<file path="src/rtl/axil_seq_pkg.sv">
// Shared types and constants for the AXI-lite command sequencer.
// Widths are fixed here so the command payload struct is one packed type.
package axil_seq_pkg;

    localparam int unsigned AXI_WIDTH      = 64;
    localparam int unsigned AXI_ADDR_WIDTH = 6;
    localparam int unsigned AXI_RESP_WIDTH = 3;

    localparam logic [AXI_RESP_WIDTH-1:0] RESP_SLVERR = 3'b010;

    typedef enum logic [1:0] {
        IDLE = 2'd0,
        WR   = 2'd1,
        RD   = 2'd2,
        RSP  = 2'd3
    } state_t;

    typedef struct packed {
        logic                      we;
        logic [AXI_ADDR_WIDTH-1:0] addr;
        logic [AXI_WIDTH-1:0]      wdata;
    } cmd_t;

endpackage

</file>
<file path="src/rtl/axil_seq_fifo.sv">
// Synchronous command FIFO; pointers carry an extra MSB so full and empty are distinguishable.
module axil_seq_fifo
    import axil_seq_pkg::*;
#(
    parameter int unsigned DEPTH = 4
) (
    input  logic clk,
    input  logic rst,
    input  logic push,
    input  cmd_t push_cmd,
    input  logic pop,
    output cmd_t head,
    output logic full,
    output logic empty
);

    localparam int unsigned PTR_W = $clog2(DEPTH);

    typedef logic [PTR_W:0] ptr_t;

    cmd_t mem_q [DEPTH];
    cmd_t mem_d [DEPTH];
    ptr_t wr_ptr_q, wr_ptr_d;
    ptr_t rd_ptr_q, rd_ptr_d;

    assign full  = (wr_ptr_q[PTR_W] != rd_ptr_q[PTR_W]) &&
                   (wr_ptr_q[PTR_W-1:0] == rd_ptr_q[PTR_W-1:0]);
    assign empty = (wr_ptr_q == rd_ptr_q);
    assign head  = mem_q[rd_ptr_q[PTR_W-1:0]];

    // Push is refused when full, regardless of a same-cycle pop.
    always_comb begin
        mem_d    = mem_q;
        wr_ptr_d = wr_ptr_q;
        rd_ptr_d = rd_ptr_q;
        if (push && !full) begin
            mem_d[wr_ptr_q[PTR_W-1:0]] = push_cmd;
            wr_ptr_d                   = wr_ptr_q + ptr_t'(1);
        end
        if (pop && !empty) begin
            rd_ptr_d = rd_ptr_q + ptr_t'(1);
        end
    end

    always_ff @(posedge clk) begin
        if (rst) begin
            mem_q    <= '{default: '0};
            wr_ptr_q <= '0;
            rd_ptr_q <= '0;
        end else begin
            mem_q    <= mem_d;
            wr_ptr_q <= wr_ptr_d;
            rd_ptr_q <= rd_ptr_d;
        end
    end

endmodule

</file>
<file path="src/rtl/axil_cmd_sequencer.sv">
// Buffers commands and issues them one at a time to the AXI-lite master, returning one response each.
// Define AXIL_SEQ_TIMEOUT_EN to force an SLVERR completion after TIMEOUT_CYCLES without a bus response.
module axil_cmd_sequencer
    import axil_seq_pkg::*;
#(
    parameter int unsigned FIFO_DEPTH = 4
`ifdef AXIL_SEQ_TIMEOUT_EN
    , parameter int unsigned TIMEOUT_CYCLES = 64
`endif
) (
    input  logic                      clk,
    input  logic                      rst,
    input  logic                      cmd_valid,
    output logic                      cmd_ready,
    input  logic                      cmd_we,
    input  logic [AXI_ADDR_WIDTH-1:0] cmd_addr,
    input  logic [AXI_WIDTH-1:0]      cmd_wdata,
    output logic                      writeEn,
    output logic                      readEn,
    output logic [AXI_ADDR_WIDTH-1:0] wr_addr,
    output logic [AXI_ADDR_WIDTH-1:0] rd_addr,
    output logic [AXI_WIDTH-1:0]      data,
    input  logic                      bus_bvalid,
    input  logic [AXI_RESP_WIDTH-1:0] bus_bresp,
    input  logic                      bus_rvalid,
    input  logic [AXI_RESP_WIDTH-1:0] bus_rresp,
    input  logic [AXI_WIDTH-1:0]      bus_rdata,
    output logic                      rsp_valid,
    input  logic                      rsp_ready,
    output logic                      rsp_is_read,
    output logic [AXI_WIDTH-1:0]      rsp_data,
    output logic [AXI_RESP_WIDTH-1:0] rsp_resp
);

    state_t                    state_q, state_d;
    logic                      write_en_q, write_en_d;
    logic                      read_en_q, read_en_d;
    logic [AXI_ADDR_WIDTH-1:0] wr_addr_q, wr_addr_d;
    logic [AXI_ADDR_WIDTH-1:0] rd_addr_q, rd_addr_d;
    logic [AXI_WIDTH-1:0]      data_q, data_d;
    logic                      bvalid_q, rvalid_q;
    logic                      rsp_valid_q, rsp_valid_d;
    logic                      rsp_is_read_q, rsp_is_read_d;
    logic [AXI_WIDTH-1:0]      rsp_data_q, rsp_data_d;
    logic [AXI_RESP_WIDTH-1:0] rsp_resp_q, rsp_resp_d;

    cmd_t head;
    logic fifo_full, fifo_empty;
    logic pop_c, b_rise_c, r_rise_c, timeout_c;

    axil_seq_fifo #(.DEPTH(FIFO_DEPTH)) u_fifo (
        .clk      (clk),
        .rst      (rst),
        .push     (cmd_valid),
        .push_cmd ('{we: cmd_we, addr: cmd_addr, wdata: cmd_wdata}),
        .pop      (pop_c),
        .head     (head),
        .full     (fifo_full),
        .empty    (fifo_empty)
    );

    assign cmd_ready = !fifo_full;
    assign pop_c     = (state_q == IDLE) && !fifo_empty;
    // Only a fresh edge completes; a level left over from a prior command does not.
    assign b_rise_c  = bus_bvalid && !bvalid_q;
    assign r_rise_c  = bus_rvalid && !rvalid_q;

`ifdef AXIL_SEQ_TIMEOUT_EN
    localparam int unsigned CNT_W = $clog2(TIMEOUT_CYCLES + 1);

    logic [CNT_W-1:0] cnt_q, cnt_d;
    logic             busy_c;

    assign busy_c    = (state_q == WR) || (state_q == RD);
    assign timeout_c = busy_c && (cnt_q == CNT_W'(TIMEOUT_CYCLES - 1));

    always_comb begin
        cnt_d = cnt_q;
        if (pop_c) begin
            cnt_d = '0;
        end else if (busy_c && !timeout_c) begin
            cnt_d = cnt_q + CNT_W'(1);
        end
    end

    always_ff @(posedge clk) begin
        if (rst) cnt_q <= '0;
        else     cnt_q <= cnt_d;
    end
`else
    assign timeout_c = 1'b0;
`endif

    // Next-state and registered-output logic; a real bus edge takes priority over a timeout.
    always_comb begin
        state_d       = state_q;
        write_en_d    = write_en_q;
        read_en_d     = read_en_q;
        wr_addr_d     = wr_addr_q;
        rd_addr_d     = rd_addr_q;
        data_d        = data_q;
        rsp_valid_d   = rsp_valid_q;
        rsp_is_read_d = rsp_is_read_q;
        rsp_data_d    = rsp_data_q;
        rsp_resp_d    = rsp_resp_q;
        case (state_q)
            IDLE: begin
                if (pop_c) begin
                    if (head.we) begin
                        state_d    = WR;
                        write_en_d = 1'b1;
                        wr_addr_d  = head.addr;
                        data_d     = head.wdata;
                    end else begin
                        state_d   = RD;
                        read_en_d = 1'b1;
                        rd_addr_d = head.addr;
                    end
                end
            end
            WR: begin
                if (b_rise_c || timeout_c) begin
                    state_d       = RSP;
                    write_en_d    = 1'b0;
                    rsp_valid_d   = 1'b1;
                    rsp_is_read_d = 1'b0;
                    rsp_data_d    = '0;
                    rsp_resp_d    = b_rise_c ? bus_bresp : RESP_SLVERR;
                end
            end
            RD: begin
                if (r_rise_c || timeout_c) begin
                    state_d       = RSP;
                    read_en_d     = 1'b0;
                    rsp_valid_d   = 1'b1;
                    rsp_is_read_d = 1'b1;
                    rsp_data_d    = r_rise_c ? bus_rdata : '0;
                    rsp_resp_d    = r_rise_c ? bus_rresp : RESP_SLVERR;
                end
            end
            RSP: begin
                if (rsp_ready) begin
                    state_d     = IDLE;
                    rsp_valid_d = 1'b0;
                end
            end
            default: state_d = IDLE;
        endcase
    end

    always_ff @(posedge clk) begin
        if (rst) begin
            state_q       <= IDLE;
            write_en_q    <= 1'b0;
            read_en_q     <= 1'b0;
            wr_addr_q     <= '0;
            rd_addr_q     <= '0;
            data_q        <= '0;
            bvalid_q      <= 1'b0;
            rvalid_q      <= 1'b0;
            rsp_valid_q   <= 1'b0;
            rsp_is_read_q <= 1'b0;
            rsp_data_q    <= '0;
            rsp_resp_q    <= '0;
        end else begin
            state_q       <= state_d;
            write_en_q    <= write_en_d;
            read_en_q     <= read_en_d;
            wr_addr_q     <= wr_addr_d;
            rd_addr_q     <= rd_addr_d;
            data_q        <= data_d;
            bvalid_q      <= bus_bvalid;
            rvalid_q      <= bus_rvalid;
            rsp_valid_q   <= rsp_valid_d;
            rsp_is_read_q <= rsp_is_read_d;
            rsp_data_q    <= rsp_data_d;
            rsp_resp_q    <= rsp_resp_d;
        end
    end

    assign writeEn     = write_en_q;
    assign readEn      = read_en_q;
    assign wr_addr     = wr_addr_q;
    assign rd_addr     = rd_addr_q;
    assign data        = data_q;
    assign rsp_valid   = rsp_valid_q;
    assign rsp_is_read = rsp_is_read_q;
    assign rsp_data    = rsp_data_q;
    assign rsp_resp    = rsp_resp_q;

endmodule

</file>
<file path="config.mk">
export PLATFORM = asap7
export DESIGN_NAME = axil_cmd_sequencer
export DESIGN_NICKNAME = d
export VERILOG_FILES = /design/src/rtl/axil_seq_pkg.sv /design/src/rtl/axil_seq_fifo.sv /design/src/rtl/axil_cmd_sequencer.sv
export SDC_FILE = /design/constraint.sdc
export NUM_CORES = 1
export LEC_CHECK = 0
export ABC_CLOCK_PERIOD_IN_PS = 660
export BUFFER_PORTS_ARGS = -buffer_cell BUFx4_ASAP7_75t_R
export CAP_MARGIN = 20
export CORE_UTILIZATION = 43
export CORNER = TC
export CTS_CLUSTER_SIZE = 25
export DETAILED_ROUTE_END_ITERATION = 12
export GPL_TIMING_DRIVEN = 0
export HOLD_SLACK_MARGIN = 6.0
export PLACE_DENSITY = 0.62
export SYNTH_ARGS = -nofsm -noshare
export SYNTH_HDL_FRONTEND = slang
export SYNTH_SLANG_ARGS = --single-unit
</file>
<file path="constraint.sdc">
# times in ps, capacitances in fF
create_clock -name clk -period 660 [get_ports clk]
set_clock_uncertainty 20 [all_clocks]
set_input_delay 33 -clock clk [delete_from_list [all_inputs] [get_ports clk]]
set_output_delay 33 -clock clk [all_outputs]
set_load 1 [all_outputs]
</file>
# After elaboration in Yosys (flattened, before gate mapping)
# Cells that the tools add are included.
# totals
output_inout_bits	148
word_cells	100
regBits	441
inputBits	147
# op_classes
reduce_logical	23
magnitude_cmp	3
add_sub_neg	2
eq_ne	12
n_mux	31
bitwise_logic	3
# op_table
operator	n
bitwise mux 284 bit	1
two-way mux 71 bit	3
binary-select mux 71 bit (select 2 bit)	1
demux 71 bit (select 2 bit)	1
two-way mux 64 bit	2
case mux 64 bit (2 select lines)	1
AND reduction 4 bit	4
two-way mux 2 bit	5
inequality test 2 bit, second input constant	5
two-way mux 1 bit	9
AND reduction 3 bit	3
case mux 2 bit (4 select lines)	1
logical AND 1 bit	7
adder 3 x 1 -> 3 bit, second input constant	2
greater-or-equal comparator 3 bit, second input constant	2
two-way mux 3 bit	2
inverter 2 -> 3 bit	2
case mux 1 bit (2 select lines)	3
case mux 3 bit (2 select lines)	1
nonzero test 2 bit	3
== test 2 bit, second input constant	2
logical NOT 1 bit	4
== test 3 bit	1
< comparator 3 x 1 -> 1 bit, second input constant	1
other kinds (8)	8

# Logic depth before layout (Yosys ltp)
# Gate-level depths: netlist (run 1).
# depth
ltp_word	7
mapped_depth	9
depth_no_buf	5

# Hierarchy
# A second synthesis (run 1) with hierarchy kept.
# unflattened
hier_cells	2384
area_unflattened_um2	316.036
# by_module_without_submodules
module	n_inst	cells_each	area_per_inst_um2	seq_area_each_um2
axil_seq_fifo	1	1639	220.756	84.564
axil_cmd_sequencer	1	745	95.280	44.032

# Worst setup path before layout (run 1)
# No wires, ideal clock.
# synth_path
path_type	register -> register
start	register u_fifo.wr_ptr_q[0]
end	register u_fifo.mem_q[196] (netlist name)
setup_time_ps	20.1
t_arrival_ps	276.7
required_time_ps	619.9
path_slack_ps	343.2
path_stages_with_launch	9
path_buffers	3
period_less_slack_ps	316.8
cell_sequence	DFFHQNx1 XNOR2x2 AO31x2 OR3x1 BUFx3 BUFx12f BUFx12f NAND2x1 OA211x2
# synth_via
elab_chain_cells	6
word_cells_on_any_way	11
classes_between	2 x order compare; 1 x eq/ne; 3 x mux; 1 x bitwise; 4 x reduce/logical
# synth_lines
element	line	source
start: declaration	axil_seq_fifo.sv:23	ptr_t wr_ptr_q, wr_ptr_d;
start signal: assignment	axil_seq_fifo.sv:52	wr_ptr_q <= wr_ptr_d;
inverter 2 -> 3 bit (implied by the code)	axil_seq_fifo.sv:37	mem_d[wr_ptr_q[PTR_W-1:0]] = push_cmd;
greater-or-equal comparator 3 bit (implied by the code) / < comparator 3 x 1 -> 1 bit (equally long branches)	axil_seq_fifo.sv:37	
logical AND 1 bit (implied by the code)	axil_seq_fifo.sv:37	
two-way mux 71 bit (implied by the code)	axil_seq_fifo.sv:37	
demux 71 bit (select 2 bit)	axil_seq_fifo.sv:37	
bitwise mux 284 bit	axil_seq_fifo.sv:37	
end signal: assignment	axil_seq_fifo.sv:51	mem_q <= mem_d;
end: declaration	axil_seq_fifo.sv:21	cmd_t mem_q [DEPTH];
# Several ways; a longest one is shown, not always the timed one.
# A chain may end at the register's enable or synchronous reset.

# Worst setup path in the final report (run 1)
# layout_path
start	register state_q[0]
end	register rsp_data_q[35], in the netlist rsp_data[35]
# layout_via
elab_chain_cells	3
word_cells_on_any_way	7
classes_between	4 x eq/ne; 1 x mux; 2 x reduce/logical
# layout_lines
element	line	source
start: declaration	axil_cmd_sequencer.sv:35	state_t state_q, state_d;
start signal: assignment	axil_cmd_sequencer.sv:166	state_q <= state_d;
== test 2 bit / == test 2 x 1 -> 1 bit (equally long branches)	axil_cmd_sequencer.sv:106	case (state_q)
inequality test 2 bit (no line) / nonzero test 2 bit (equally long branches)	n/a	
AND reduction 3 bit (no line)	n/a	
end signal: assignment	axil_cmd_sequencer.sv:176	rsp_data_q <= rsp_data_d;
end: declaration	axil_cmd_sequencer.sv:44	logic [AXI_WIDTH-1:0] rsp_data_q, rsp_data_d;
# Several ways; a longest one is shown, not always the timed one.

==> results of run 1 <==
-- kinds of logic after synthesis --
family                 after synthesis  synth area share, %
AO/OA/AOI/OAI                      530                21.77
flip-flops                         441                44.71
AND/OR/NAND/NOR                    734                22.35
buffers and inverters              490                10.60
XOR/XNOR                            10               0.5678
-- state kept, by name, indices dropped and copies added, names as in the netlist, 2 cells and up --
signal / cells
rsp_resp: 3
u_fifo.mem_q: 284
data: 64
state_q: 2
u_fifo.rd_ptr_q: 3
u_fifo.wr_ptr_q: 3
rsp_data: 64
rd_addr: 6
wr_addr: 6
-- synth_stat cells (all sizes together), types with 10 or more instances --
cell | count | area share, %
OA211 | 436 | 18
INV | 298 | 4.6
DFFHQN | 441 | 45
AND2 | 73 | 2.2
AND3 | 70 | 2.1
OR3 | 78 | 2.4
BUF | 192 | 6.0
AO21 | 20 | 0.61
NAND2 | 499 | 15
NOR2 | 10 | 0.30
AO22 | 63 | 2.9
-- repair_timing --
item / CTS / global route
setup endpoints to repair: 0 / 0
gates resized for setup: 0 / 0
hold endpoints to repair: 361 / 2
hold buffers: 538 / 2
-- per-stage QoR --
step	setup WS, ps	instance area (sq um)	total power [W]
floorplan	343.2	287.6	0.001556
global placement	296.0	324.5	0.001755
detailed placement	292.0	324.5	0.001760
CTS	287.4	374.4	0.002417
global route	270.4	374.6	0.002479
finish	278.2	374.6	0.002413
-- cells in the final DEF (no fill, tap or decap), drive strengths merged --
| cell | synthesis | final |
|---|---|---|
| XNOR2 | 5 | 5 |
| BUF | 192 | 1066 |
| AO31 | 2 | 2 |
| DFFHQN | 441 | 441 |
| AOI211 | 2 | 2 |
| OAI21 | 3 | 3 |
| OA21 | 1 | 1 |
| AND2 | 73 | 73 |
| NAND2 | 499 | 499 |
| XOR2 | 5 | 5 |
| AOI21 | 1 | 1 |
| OA31 | 1 | 1 |
| AND4 | 4 | 4 |
| AO221 | 1 | 1 |
| AO22 | 63 | 63 |
| INV | 298 | 301 |
| NOR2 | 10 | 10 |
| CKINVDC | 0 | 1 |
| AO21 | 20 | 20 |
| AND3 | 70 | 70 |
| OA211 | 436 | 436 |
| OR3 | 78 | 78 |
-- power groups by stage --
stage | Combinational [W] | Sequential, W | Clock [W]
final | 0.000811 | 0.00100 | 0.000601
after global routing | 0.000848 | 0.00100 | 0.000627
after CTS | 0.000808 | 0.00100 | 0.000606
after detailed placement | 0.000730 | 0.00103 | 0
after global placement | 0.000726 | 0.00103 | 0
after floorplan | 0.000533 | 0.00102 | 0
-- how the worst max path moves through the flow --
stage,slack (ps),depth (start not counted),start,to
after CTS,287,9,state_q[0],rsp_data[31]
after global routing,270,9,state_q[0],rsp_data[35]
after global placement,296,7,u_fifo.rd_ptr_q[0],data[59]
final,278,9,state_q[0],rsp_data[35]
after floorplan,343,8,u_fifo.wr_ptr_q[0],u_fifo.mem_q[196]
after detailed placement,292,7,u_fifo.rd_ptr_q[0],data[59]
-- metal layers --
metal | wire length, microns | vias up | global-route usage, %
M1 | - | 9050 | -
M2 | 3006 | 12520 | 27.51
M3 | 3703 | 1272 | 24.27
M4 | 609 | 231 | 1.946
M5 | 271 | 2 | 2.062
M6 | 0 | 0 | 0
M7 | 0 | - | 0
-- layout make-up --
cell class	count	area share (%)
sequential	441	34.33
multi-input combinational	1274	34.31
timing repair buffer	834	18.52
buffer	192	4.640
inverter	298	3.496
clock buffer	40	2.670
tap	238	1.853
clock inverter	4	0.1752
-- worst max-delay path: stages (launching register included) --
cell	delay (ps)
DFFHQNx1_ASAP7_75t_R	70
INVx1_ASAP7_75t_R	30
AND4x1_ASAP7_75t_R	58
NOR2x1_ASAP7_75t_R	33
BUFx2_ASAP7_75t_R	40
BUFx2_ASAP7_75t_R	34
AO22x1_ASAP7_75t_R	30
BUFx2_ASAP7_75t_R	20
AND2x2_ASAP7_75t_R	19
BUFx2_ASAP7_75t_R	18
==> results.env, run 1 <==
OUTCOME='complete, no violations'
ANTENNA_VIOLATING_NETS_POST_ROUTE=0
N_ANTENNA_CELL=0
PERIOD_SHARE_PCT=57.85
R2R_SLACK_PS=278
SWITCHING_POWER_W=0.0007146
SHARE_COMB_OF_TOTAL_POWER_PCT=33.6
FINALSETUPTNS_PS=0
TIGHTEST_HOLD_MARGIN_PS=10.71
SYNTH_AREA_PER_CELL_SQ_UM=0.1304
BOUNDARYPINS=295
DR.PASS1.ITERS=4
FIN_CELLS=3321
SYN_TO_FINAL_GROWTH_PCT=30.24
MAXCLOCKFREQUENCY_MHz=2619
DRIVE_GT1_SHARE_PCT=51.67
SEQ_POWER_SHARE_PCT=41.5
NUMBER_OF_BUFFERS_INSERTED_DURING_CLOCK_TREE_SYNTHESIS=25
ROUTE.DETAILED.DRC=0
FP.DIEAREA_SQ_UM=776.2
CLOCK_TREE.ROOT_CELL='BUFx8_ASAP7_75t_R'
COMBINED_AREA_OF_ALL_SYNTHESIZED_CELLS_SQ_UM=287.6
TRITONCTS='done'
CRITPATHKIND='reg2reg'
DR_TOTAL_VIAS=23080
TIMING.MAX_CAP.VIOLATIONS=0
YOSYS_MOST_USED_DFF='DFFHQNx1_ASAP7_75t_R'
HOLD_PATH_CLASS='in2reg'
GP_CONGESTION=0.5748
PLACE.PORT_BUFFERS=294
FIRST_GLOBAL_VIAS=21830
HOLDPATHSTAGES=5
CELL_INTERNAL_PWR_W=0.001698
HIGHEST_IR_DROP_SEEN_ON_VDD_mV=2.947
YS_WARN_COUNT=1
MIN_PERIOD_PS=381.8
LAYOUT.AREA.SEQ_SQ_UM=128.6
LARGEST_NET_DEGREE_AT_THE_START_OF_GLOBAL_ROUTING=24
COMBINED_GLOBAL_ROUTE_UTILIZATION_OF_ALL_METAL_LAYERS_PCT=11.52
LEAKAGEPOWER_nW=379.2
CRIT_PATH_MAX_FANOUT=10
HOLD-PATH-ENDPOINT='u_fifo.mem_q[30]'
POSTCTSSETUPREPAIRBUFS=0
DIE-WIDTH_MICRONS=27.86
TRITONCTS_NUM_SINKS=441
CLK_TRANSITION_REPORTED_PATHS_PS=20
ROUTED_VIA_DENSITY=6.948
WORSTSKEWPAIRLATENCY_PS=98
SLEW_VIOL_FINAL=0
NETS=3213
REG2REG_TO='rsp_data[35]'
MIN-DELAY-START='cmd_wdata[30]'
FILLERINSTANCES=3481
CHIPHEIGHT_MICRONS=27.86
CRIT-REG2REG-LAUNCH='state_q[0]'
HOLD_VIOL_FINAL=0
P_SW_SHARE_PCT=29.61
SETUP_REPAIR_AFTER_GLOBAL_ROUTING_MISSED_ITS_MARGIN='false'
WORST-ENDPOINT-REQUIRED_PS=729
WORST-R2R-CELL-COUNT=9
SYNTH.DISTINCT_CELLS=29
DPL.HPWL_MM=5.181
FIRST_PASS_GRT_WIRE_LENGTH_MM=11.49
INITIAL_UTILIZATION_PCT=43.44
CORE_SQ_UM=662.1
SYNTH_SEQ_CELLS=441
PLACE_INST=2737
ROW_COUNT=95
FINAL_COUNT_OF_NEGATIVE_SETUP_SLACK_ENDPOINTS=0
SYNTHARSTFLOPSHARE_PCT=0
CP-END-KIND='register'
DRT_ITER0_MARKERS=455
WORST_SETUP_PATH_START_KIND='register'
TIGHTEST_SLEW_MARGIN_RELATIVE_TO_THE_LIMIT_PCT=69.53
POWER_PER_CELL_AREA_mW_PER_MM2=6443
MULTI_INPUT_AREA_SQ_UM=128.5
GLOBAL_ROUTE.OVERFLOW_TOTAL=0
CP_DATA_ARRIVAL_TIME_PS=451
DRT_WL_TOTAL_MM=7.591
SYNTH-SEQ-AREA-SHARE_PCT=44.71
UTILIZATION_AFTER_LAYOUT_PCT=56.57
SYN-INSTANCE-COUNT=2205
HTREEDEPTH=1
NET_COUNT_SYNTH=2352
SHARE_CLK_OF_TOTAL_POWER_PCT=24.9
WORST_CASE_CLOCK_BUFFER_DEPTH=3
WORST_SLEW_PIN_TRAN_PS=97.49
ROUTEDWLPERCELL_MICRONS=2.286
(Power assumes the default switching activity.)
==> run 2: changes to the inputs <==
- ABC_CLOCK_PERIOD_IN_PS: 660 -> 330
- PLACE_DENSITY: 0.62 -> 0.64
- clock period: 660 -> 330 ps (I/O delays scaled with it)
==> run 2 against run 1 <==
Compared with the run above:
- sequential power increased by 100%
- global-route usage barely moved
- cell count increased by 2.1%
- utilization rose by 1.2 points
- largest cell class unchanged
==> results.env, run 2 (synthesis results as in run 1) <==
FIN_CELLS=3392  # +2.1%
MIN_PERIOD_PS=329.4  # -52.39 ps
CRITPATHKIND='reg2reg'
INITIAL_UTILIZATION_PCT=43.44  # unchanged
SETUP_REPAIR_AFTER_GLOBAL_ROUTING_MISSED_ITS_MARGIN='true'
COMBINED_GLOBAL_ROUTE_UTILIZATION_OF_ALL_METAL_LAYERS_PCT=11.55  # +0.029 points
NUMBER_OF_BUFFERS_INSERTED_DURING_CLOCK_TREE_SYNTHESIS=25  # unchanged
LARGEST_REG_FLOPS=284  # unchanged
POWER_PER_CELL_AREA_mW_PER_MM2=12910  # +100%
FIRST_PASS_GRT_WIRE_LENGTH_MM=11.52  # +0.25%
DRIVE_GT1_SHARE_PCT=52.95  # +1.3 points
ROUTEDWLPERCELL_MICRONS=2.298  # +0.54%
PLACE_INST=2737  # unchanged
WORST_SLEW_PIN_TRAN_PS=71.29  # -26.20 ps
DPL.HPWL_MM=5.188  # +0.14%
DRT_WL_TOTAL_MM=7.795  # +2.7%
WORSTSKEWPAIRLATENCY_PS=97  # about the same
MAXCLOCKFREQUENCY_MHz=3036  # +16%
P_TOTAL_W=0.004941  # +100%
OUTCOME='complete, no violations'
ANTENNA_VIOLATING_NETS_POST_ROUTE=0  # unchanged
CHIPHEIGHT_MICRONS=27.86  # unchanged
GRT_UTIL_M2_PCT=26.95  # -0.55 points
CP-END-KIND='register'
CP_DATA_ARRIVAL_TIME_PS=390  # -61 ps
CORE_SQ_UM=662.1  # unchanged
SLEW_VIOL_FINAL=0  # unchanged
GLOBALROUTEM4UTIL_PCT=2.001  # +0.055 points
ROUTE.DETAILED.DRC=0  # unchanged
USE_M3_PCT=24.69  # +0.42 points
ROW_COUNT=95  # unchanged
HOLD_PATH_CLASS='in2reg'
WORST_CASE_CLOCK_BUFFER_DEPTH=3  # unchanged
FIRST_GLOBAL_VIAS=21910  # +0.41%
TIGHTEST_SLEW_MARGIN_RELATIVE_TO_THE_LIMIT_PCT=77.72  # +8.2 points
NETS=3284  # +2.2%
WORST-ENDPOINT-REQUIRED_PS=390  # -338 ps
GR-MAX-USAGE-LAYER='M2'
PLACE.PORT_BUFFERS=294  # unchanged
DRT_ITER0_MARKERS=590  # +30%
LARGEST_NET_DEGREE_AT_THE_START_OF_GLOBAL_ROUTING=24  # unchanged
DR_TOTAL_VIAS=23540  # +2.0%
HOLD_VIOL_FINAL=0  # unchanged
DR.PASS1.ITERS=4  # unchanged
BOUNDARYPINS=295  # unchanged
LAYOUT.CELLS.MOST_COMMON_LIST='709 x BUFx2_ASAP7_75t_R, 499 x NAND2x1_ASAP7_75t_R, 439 x DFFHQNx1_ASAP7_75t_R, 436 x OA211x2_ASAP7_75t_R, 296 x INVx1_ASAP7_75t_R'
ROUTED_VIA_DENSITY=6.939  # -0.13%
HIGHEST_IR_DROP_SEEN_ON_VDD_mV=5.122  # +74%
FINAL_COUNT_OF_NEGATIVE_SETUP_SLACK_ENDPOINTS=0  # unchanged
WORST_SETUP_PATH_START_KIND='register'
TRITONCTS_NUM_SINKS=441  # unchanged
LARGEST-REGISTER='u_fifo.mem_q'
GP_CONGESTION=0.5758  # +0.17%
PERIOD_SHARE_PCT=99.82  # +42 points
CLOCK_TREE.ROOT_CELL='BUFx8_ASAP7_75t_R'
LAYOUT_COMMONEST_CELL='BUFx2_ASAP7_75t_R'
FILLERINSTANCES=3346  # -3.9%
SYN_TO_FINAL_GROWTH_PCT=33.04
FP.DIEAREA_SQ_UM=776.2  # unchanged
CLK_TRANSITION_REPORTED_PATHS_PS=22  # +2 ps
TRITONCTS='done'
GLOBAL_ROUTE.OVERFLOW_TOTAL=0  # unchanged
HTREEDEPTH=1  # unchanged
CRIT_PATH_MAX_FANOUT=10  # unchanged
DIE-WIDTH_MICRONS=27.86  # unchanged
LEAKAGEPOWER_nW=388.3  # +2.4%
TIMING.MAX_CAP.VIOLATIONS=0  # unchanged
N_ANTENNA_CELL=0  # unchanged
[run 2: cell count changes in the layout (fill, tap and decap cells not counted), sizes merged]
cell     delta
BUF        +74
INV         -2
CKINVDC     -1
[run 2: final timing paths]
kind	startpoint	end	slack (ps)	cells past startpoint
worst max-delay path	u_fifo.rd_ptr_q[0]	u_fifo.mem_q[85]	0.6	8
worst min-delay path	bus_rdata[10]	rsp_data[10]	10	7
worst max register to register	u_fifo.rd_ptr_q[0]	u_fifo.mem_q[85]	0.6	8
worst min register to register	writeEn	writeEn	39	1
[run 2: repair_timing]
item | in CTS | in global routing
gates resized for setup | 13 | 40
gates cloned | 1 | 3
pin swaps | 3 | 5
setup buffers | 4 | 13
endpoints found under the hold margin | 361 | 25
hold buffers | 558 | 35
endpoints found under the setup margin | 359 | 324
[run 2: final cells by class]
| type | count | area (sq um) | share of cell area (%) |
|---|---|---|---|
| multi-input cells | 1274 | 128.6 | 33.62 |
| inverters | 298 | 13.11 | 3.426 |
| flip-flops and latches | 441 | 128.6 | 33.62 |
| well taps | 238 | 6.940 | 1.814 |
| clock buffers | 43 | 11.37 | 2.972 |
| repair buffers | 908 | 75.61 | 19.76 |
| plain buffers | 189 | 18.27 | 4.775 |
| clock inverters | 1 | 0.07290 | 0.01905 |
[run 2: power by group]
part           internal [W]  switching [W]
Sequential          0.00188       0.000118
Combinational      0.000897       0.000761
Clock              0.000722       0.000557
[run 2: layer usage]
layer	wire length, microns	vias to the layer above
M7	0	-
M6	0	0
M5	280	2
M4	617	249
M3	3862	1334
M2	3035	12760
M1	-	9193
[run 2: stage by stage]
stage          cell area [sq um]  setup slack, ps  TNS [ps]  util (%)  hold slack (ps)
5_1_grt                    382.6           -4.184    -33.42     57.79            7.422
6_report                   382.6           0.5845         0     57.79            10.40
3_3_place_gp               324.5           -36.50     -1971     49.02            19.80
2_1_floorplan              287.6            13.23         0         -           -8.791
3_5_place_dp               324.5           -38.08     -2479     49.02            19.82
4_1_cts                    377.4           -3.377    -35.71     57.01           -23.05
[run 2: worst max-delay path, stage by stage, from the launching register on]
cell	delay, ps
DFFHQNx2_ASAP7_75t_R	71
XNOR2x2_ASAP7_75t_R	43
AO31x2_ASAP7_75t_R	27
OR3x1_ASAP7_75t_R	33
BUFx6f_ASAP7_75t_R	22
BUFx6f_ASAP7_75t_R	19
BUFx4f_ASAP7_75t_R	24
NAND2x1_ASAP7_75t_R	17
OA211x2_ASAP7_75t_R	28
==> run 3: changes to the inputs <==
- ABC_AREA: default -> 1
- CORE_UTILIZATION: 43 -> 40
- PLACE_DENSITY: 0.64 -> 0.6
==> run 3 against run 2 <==
Compared with the run above:
- the flow now finishes with violations (negative setup slack)
- largest power group is now combinational logic
- first-iteration DRC count down 38%
- via count up 20%
- non-clock buffer count rose by 252
- critical path type unchanged
- critical path depth increased by 3
==> results.env, run 3 <==
OUTCOME='finished with violations'
FAILED_CHECKS='negative setup slack'
HIGHEST_IR_DROP_SEEN_ON_VDD_mV=5.550  # +8.4%
COMBINED_AREA_OF_ALL_SYNTHESIZED_CELLS_SQ_UM=346.3  # +20%
WORST-ENDPOINT-REQUIRED_PS=394  # +3 ps
FINALSETUPTNS_PS=-1823  # -1823 ps
SYNTH_TOP_AREA_SHARE_PCT=37.13  # -7.6 points
POWER_PER_CELL_AREA_mW_PER_MM2=10610  # -18%
ROW_COUNT=108  # +14%
TRITONCTS_NUM_SINKS=441  # unchanged
CP-END-KIND='register'
PRE_CTS_SLACK_PS=-83.16  # -45.08 ps
SYNTH_AREA_PER_CELL_SQ_UM=0.1311  # +0.54%
CRIT_FAMILY='buffers and inverters'
SEQ_POWER_SHARE_PCT=36.8  # -3.7 points
LARGEST_REG_FLOPS=284  # unchanged
SYNTH-SEQ-AREA-SHARE_PCT=37.13  # -7.6 points
CRITPATHKIND='reg2reg'
P_SW_SHARE_PCT=33.44  # +4.4 points
SHARE_CLK_OF_TOTAL_POWER_PCT=25.3  # -0.6 points
DRIVE_GT1_SHARE_PCT=42.08  # -11 points
ROUTEDWLPERCELL_MICRONS=2.461  # +7.1%
TIMING.MAX_CAP.VIOLATIONS=0  # unchanged
FIN_WS_PS=-16.99  # -17.58 ps
HTREEDEPTH=1  # unchanged
WORST_CASE_CLOCK_BUFFER_DEPTH=3  # unchanged
FIRST_GLOBAL_VIAS=25840  # +18%
ANTENNA_VIOLATING_NETS_POST_ROUTE=0  # unchanged
YOSYS_MOST_USED_DFF='DFFHQNx1_ASAP7_75t_R'
TIGHTEST_HOLD_MARGIN_PS=8.272  # -2.125 ps
SWITCHING_POWER_W=0.001668  # +16%
DR_TOTAL_VIAS=28250  # +20%
LEAKAGEPOWER_nW=446.8  # +15%
WORST_SLEW_PIN_TRAN_PS=105.7  # +34.42 ps
DRT_WL_TOTAL_MM=9.838  # +26%
SETUP_REPAIR_AFTER_GLOBAL_ROUTING_MISSED_ITS_MARGIN='true'
MAXCLOCKFREQUENCY_MHz=2882  # -5.1%
SYNTHARSTFLOPSHARE_PCT=0  # unchanged
POST_DP_CELL_AREA_SQ_UM=376.9  # +16%
CLOCK_TREE.ROOT_CELL='BUFx8_ASAP7_75t_R'
CRIT_PATH_MAX_FANOUT=6  # -4
NUMBER_OF_BUFFERS_INSERTED_DURING_CLOCK_TREE_SYNTHESIS=26  # +4.0%
SYN_TO_FINAL_GROWTH_PCT=35.77
LAYOUT.CELLS.MOST_COMMON_LIST='948 x BUFx2_ASAP7_75t_R, 441 x DFFHQNx1_ASAP7_75t_R, 437 x AO21x1_ASAP7_75t_R, 300 x INVx1_ASAP7_75t_R, 299 x AOI21x1_ASAP7_75t_R'
PLACE.PORT_BUFFERS=222  # -24%
M3_LENGTH_MM=4.995  # +29%
DIE-WIDTH_MICRONS=31.42  # +13%
INITIAL_UTILIZATION_PCT=40.43  # -3.0 points
CP_SLOWEST_STAGE_DELAY_PS=55  # -16 ps
N_ANTENNA_CELL=0  # unchanged
M4WIRELENGTH_MICRONS=745  # +21%
CLK_TRANSITION_REPORTED_PATHS_PS=22  # about the same
DRT_ITER0_MARKERS=365  # -38%
SYNTH.DISTINCT_CELLS=24  # -17%
ROUTE.DETAILED.DRC=0  # unchanged
SYNTH_COMMONEST_CELLS='441 x DFFHQNx1_ASAP7_75t_R, 437 x AO21x1_ASAP7_75t_R, 303 x INVx1_ASAP7_75t_R'
LARGEST_NET_DEGREE_AT_THE_START_OF_GLOBAL_ROUTING=23  # -4.2%
BOUNDARYPINS=295  # unchanged
ROUTED_VIA_DENSITY=7.069  # +1.9%
WORST_SETUP_PATH_START_KIND='register'
CRIT_CHAIN='BUFx6f -> XOR2x2 -> BUFx6f -> NOR3x2 -> NOR2x2 -> BUFx6f -> BUFx12f -> BUFx12f -> BUFx12f -> NAND3x2 -> AOI21x1'
YS_WARN_COUNT=1  # unchanged
FP.DIEAREA_SQ_UM=987.4  # +27%
NET_COUNT_SYNTH=2788  # +19%
HOLD_PATH_CLASS='in2reg'
WORSTSKEWPAIRLATENCY_PS=103  # +6 ps
LAYOUT.CELL_AREA.NON_FILLER_SQ_UM=470.2  # +23%
COMBINED_GLOBAL_ROUTE_UTILIZATION_OF_ALL_METAL_LAYERS_PCT=11.05  # -0.50 points
SYNTH_SEQ_CELLS=441  # unchanged
MIN_PERIOD_PS=347.0  # +17.58 ps
CORE_SQ_UM=856.6  # +29%
DPL.HPWL_MM=6.551  # +26%
GLOBAL_ROUTE.OVERFLOW_TOTAL=0  # unchanged
SLEW_VIOL_FINAL=0  # unchanged
POST-SYNTH-TOP-COUNT-CELL='DFFHQNx1_ASAP7_75t_R'
SHARE_COMB_OF_TOTAL_POWER_PCT=37.9  # +4.3 points
PERIOD_SHARE_PCT=105.1  # +5.3 points
P_TOTAL_W=0.004987  # +0.94%
FILLERINSTANCES=4201  # +26%
CP_DATA_ARRIVAL_TIME_PS=411  # +21 ps
CELL_INTERNAL_PWR_W=0.003319  # -5.3%
WL_M2_MM=3.674  # +21%
FINAL_COUNT_OF_NEGATIVE_SETUP_SLACK_ENDPOINTS=270  # +270
WORST-PATH-BUF-INV=6  # +3
TIGHTEST_SLEW_MARGIN_RELATIVE_TO_THE_LIMIT_PCT=66.96  # -11 points
CHIPHEIGHT_MICRONS=31.42  # +13%
SYNTH_TOP_AREA_CELL='DFFHQNx1_ASAP7_75t_R'
NETS=3853  # +17%
TRITONCTS='done'
SYN-INSTANCE-COUNT=2641  # +20%
HOLD_VIOL_FINAL=0  # unchanged
SYNTHTOPCELLSBYAREA='DFFHQNx1_ASAP7_75t_R 37%, NAND3x1_ASAP7_75t_R 13%, AO21x1_ASAP7_75t_R 11%, AOI21x1_ASAP7_75t_R 10%, BUFx2_ASAP7_75t_R 5.7%'
FIRST_PASS_GRT_WIRE_LENGTH_MM=14.06  # +22%
CRIT_PATH_TOP_DELAY_CELL='DFFHQNx1_ASAP7_75t_R'
GP_CONGESTION=0.5890  # +2.3%
LAYOUT_COMMONEST_CELL='BUFx2_ASAP7_75t_R'
LARGEST-REGISTER='u_fifo.mem_q'
DR.PASS1.ITERS=4  # unchanged
==> run 3: what timing repair did <==
| action | 4_1_cts | 5_1_grt |
|---|---|---|
| pin swaps | 9 | 19 |
| setup buffers | 12 | 31 |
| gates cloned | 2 | 24 |
| endpoints found under the hold margin | 381 | 36 |
| hold buffers | 641 | 109 |
| endpoints found under the setup margin | 382 | 412 |
| resized for setup | 89 | 312 |
==> run 3: metal layers <==
layer  vias up  track usage (%)  share of wire, %
M1       10780                -                 -
M2       15620            25.05                37
M4         349            2.013               7.6
M3        1487            23.60                51
M5           8            2.720               4.2
M7           -          0.04476             0.041
M6           4          0.01250             0.020
==> run 3: worst paths after layout <==
| kind | startpoint | end | slack (ps) | cells after the start |
|---|---|---|---|---|
| min reg2reg | rsp_resp[0] | rsp_resp[0] | 33 | 1 |
| max | u_fifo.rd_ptr_q[1] | u_fifo.mem_q[114] | -17 | 11 |
| max reg2reg | u_fifo.rd_ptr_q[1] | u_fifo.mem_q[114] | -17 | 11 |
| min | bus_rdata[0] | rsp_data[0] | 8 | 8 |
==> run 3: logic make-up after synthesis <==
| logic type | after synthesis | share of synthesized area (%) |
|---|---|---|
| XOR/XNOR | 6 | 0.2779 |
| AND/OR/NAND/NOR | 618 | 21.67 |
| flip-flops | 441 | 37.13 |
| AO/OA/AOI/OAI | 957 | 29.67 |
| buffers and inverters | 619 | 11.25 |
==> run 3: cell type report <==
cell class	instances	area [sq um]	share of cell area (%)
clock buffer	42	10.56	2.245
inverter	306	13.50	2.871
sequential	441	128.6	27.35
buffer	309	32.28	6.865
clock inverter	6	0.5395	0.1147
tap	271	7.902	1.681
timing repair buffer	1040	89.10	18.95
multi-input combinational	1582	187.7	39.92
==> run 3: through the flow <==
| stage | util (%) | cells |
|---|---|---|
| 6_report | 54.89 | 3997 |
| 5_1_grt | 54.89 | 3997 |
| 4_1_cts | 51.20 | 3837 |
| 3_5_place_dp | 44.00 | 3134 |
| 3_3_place_gp | 44.00 | 3134 |
| 2_1_floorplan | - | 2641 |
==> run 3: worst register-to-register path, delay by kind of cell, from the launching register on <==
family,cells,stage delay (ps)
flip-flops,1,55
XOR/XNOR,1,42
buffers and inverters,6,151
AO/OA/AOI/OAI,1,12
AND/OR/NAND/NOR,3,52
==> run 3: power by group through the flow <==
stage	clock network, W	registers, W	logic, W
floorplan	0	0.00188	0.00120
global placement	0	0.00189	0.00152
detailed placement	0	0.00189	0.00153
CTS	0.00127	0.00184	0.00172
global route	0.00132	0.00184	0.00196
finish	0.00126	0.00184	0.00189
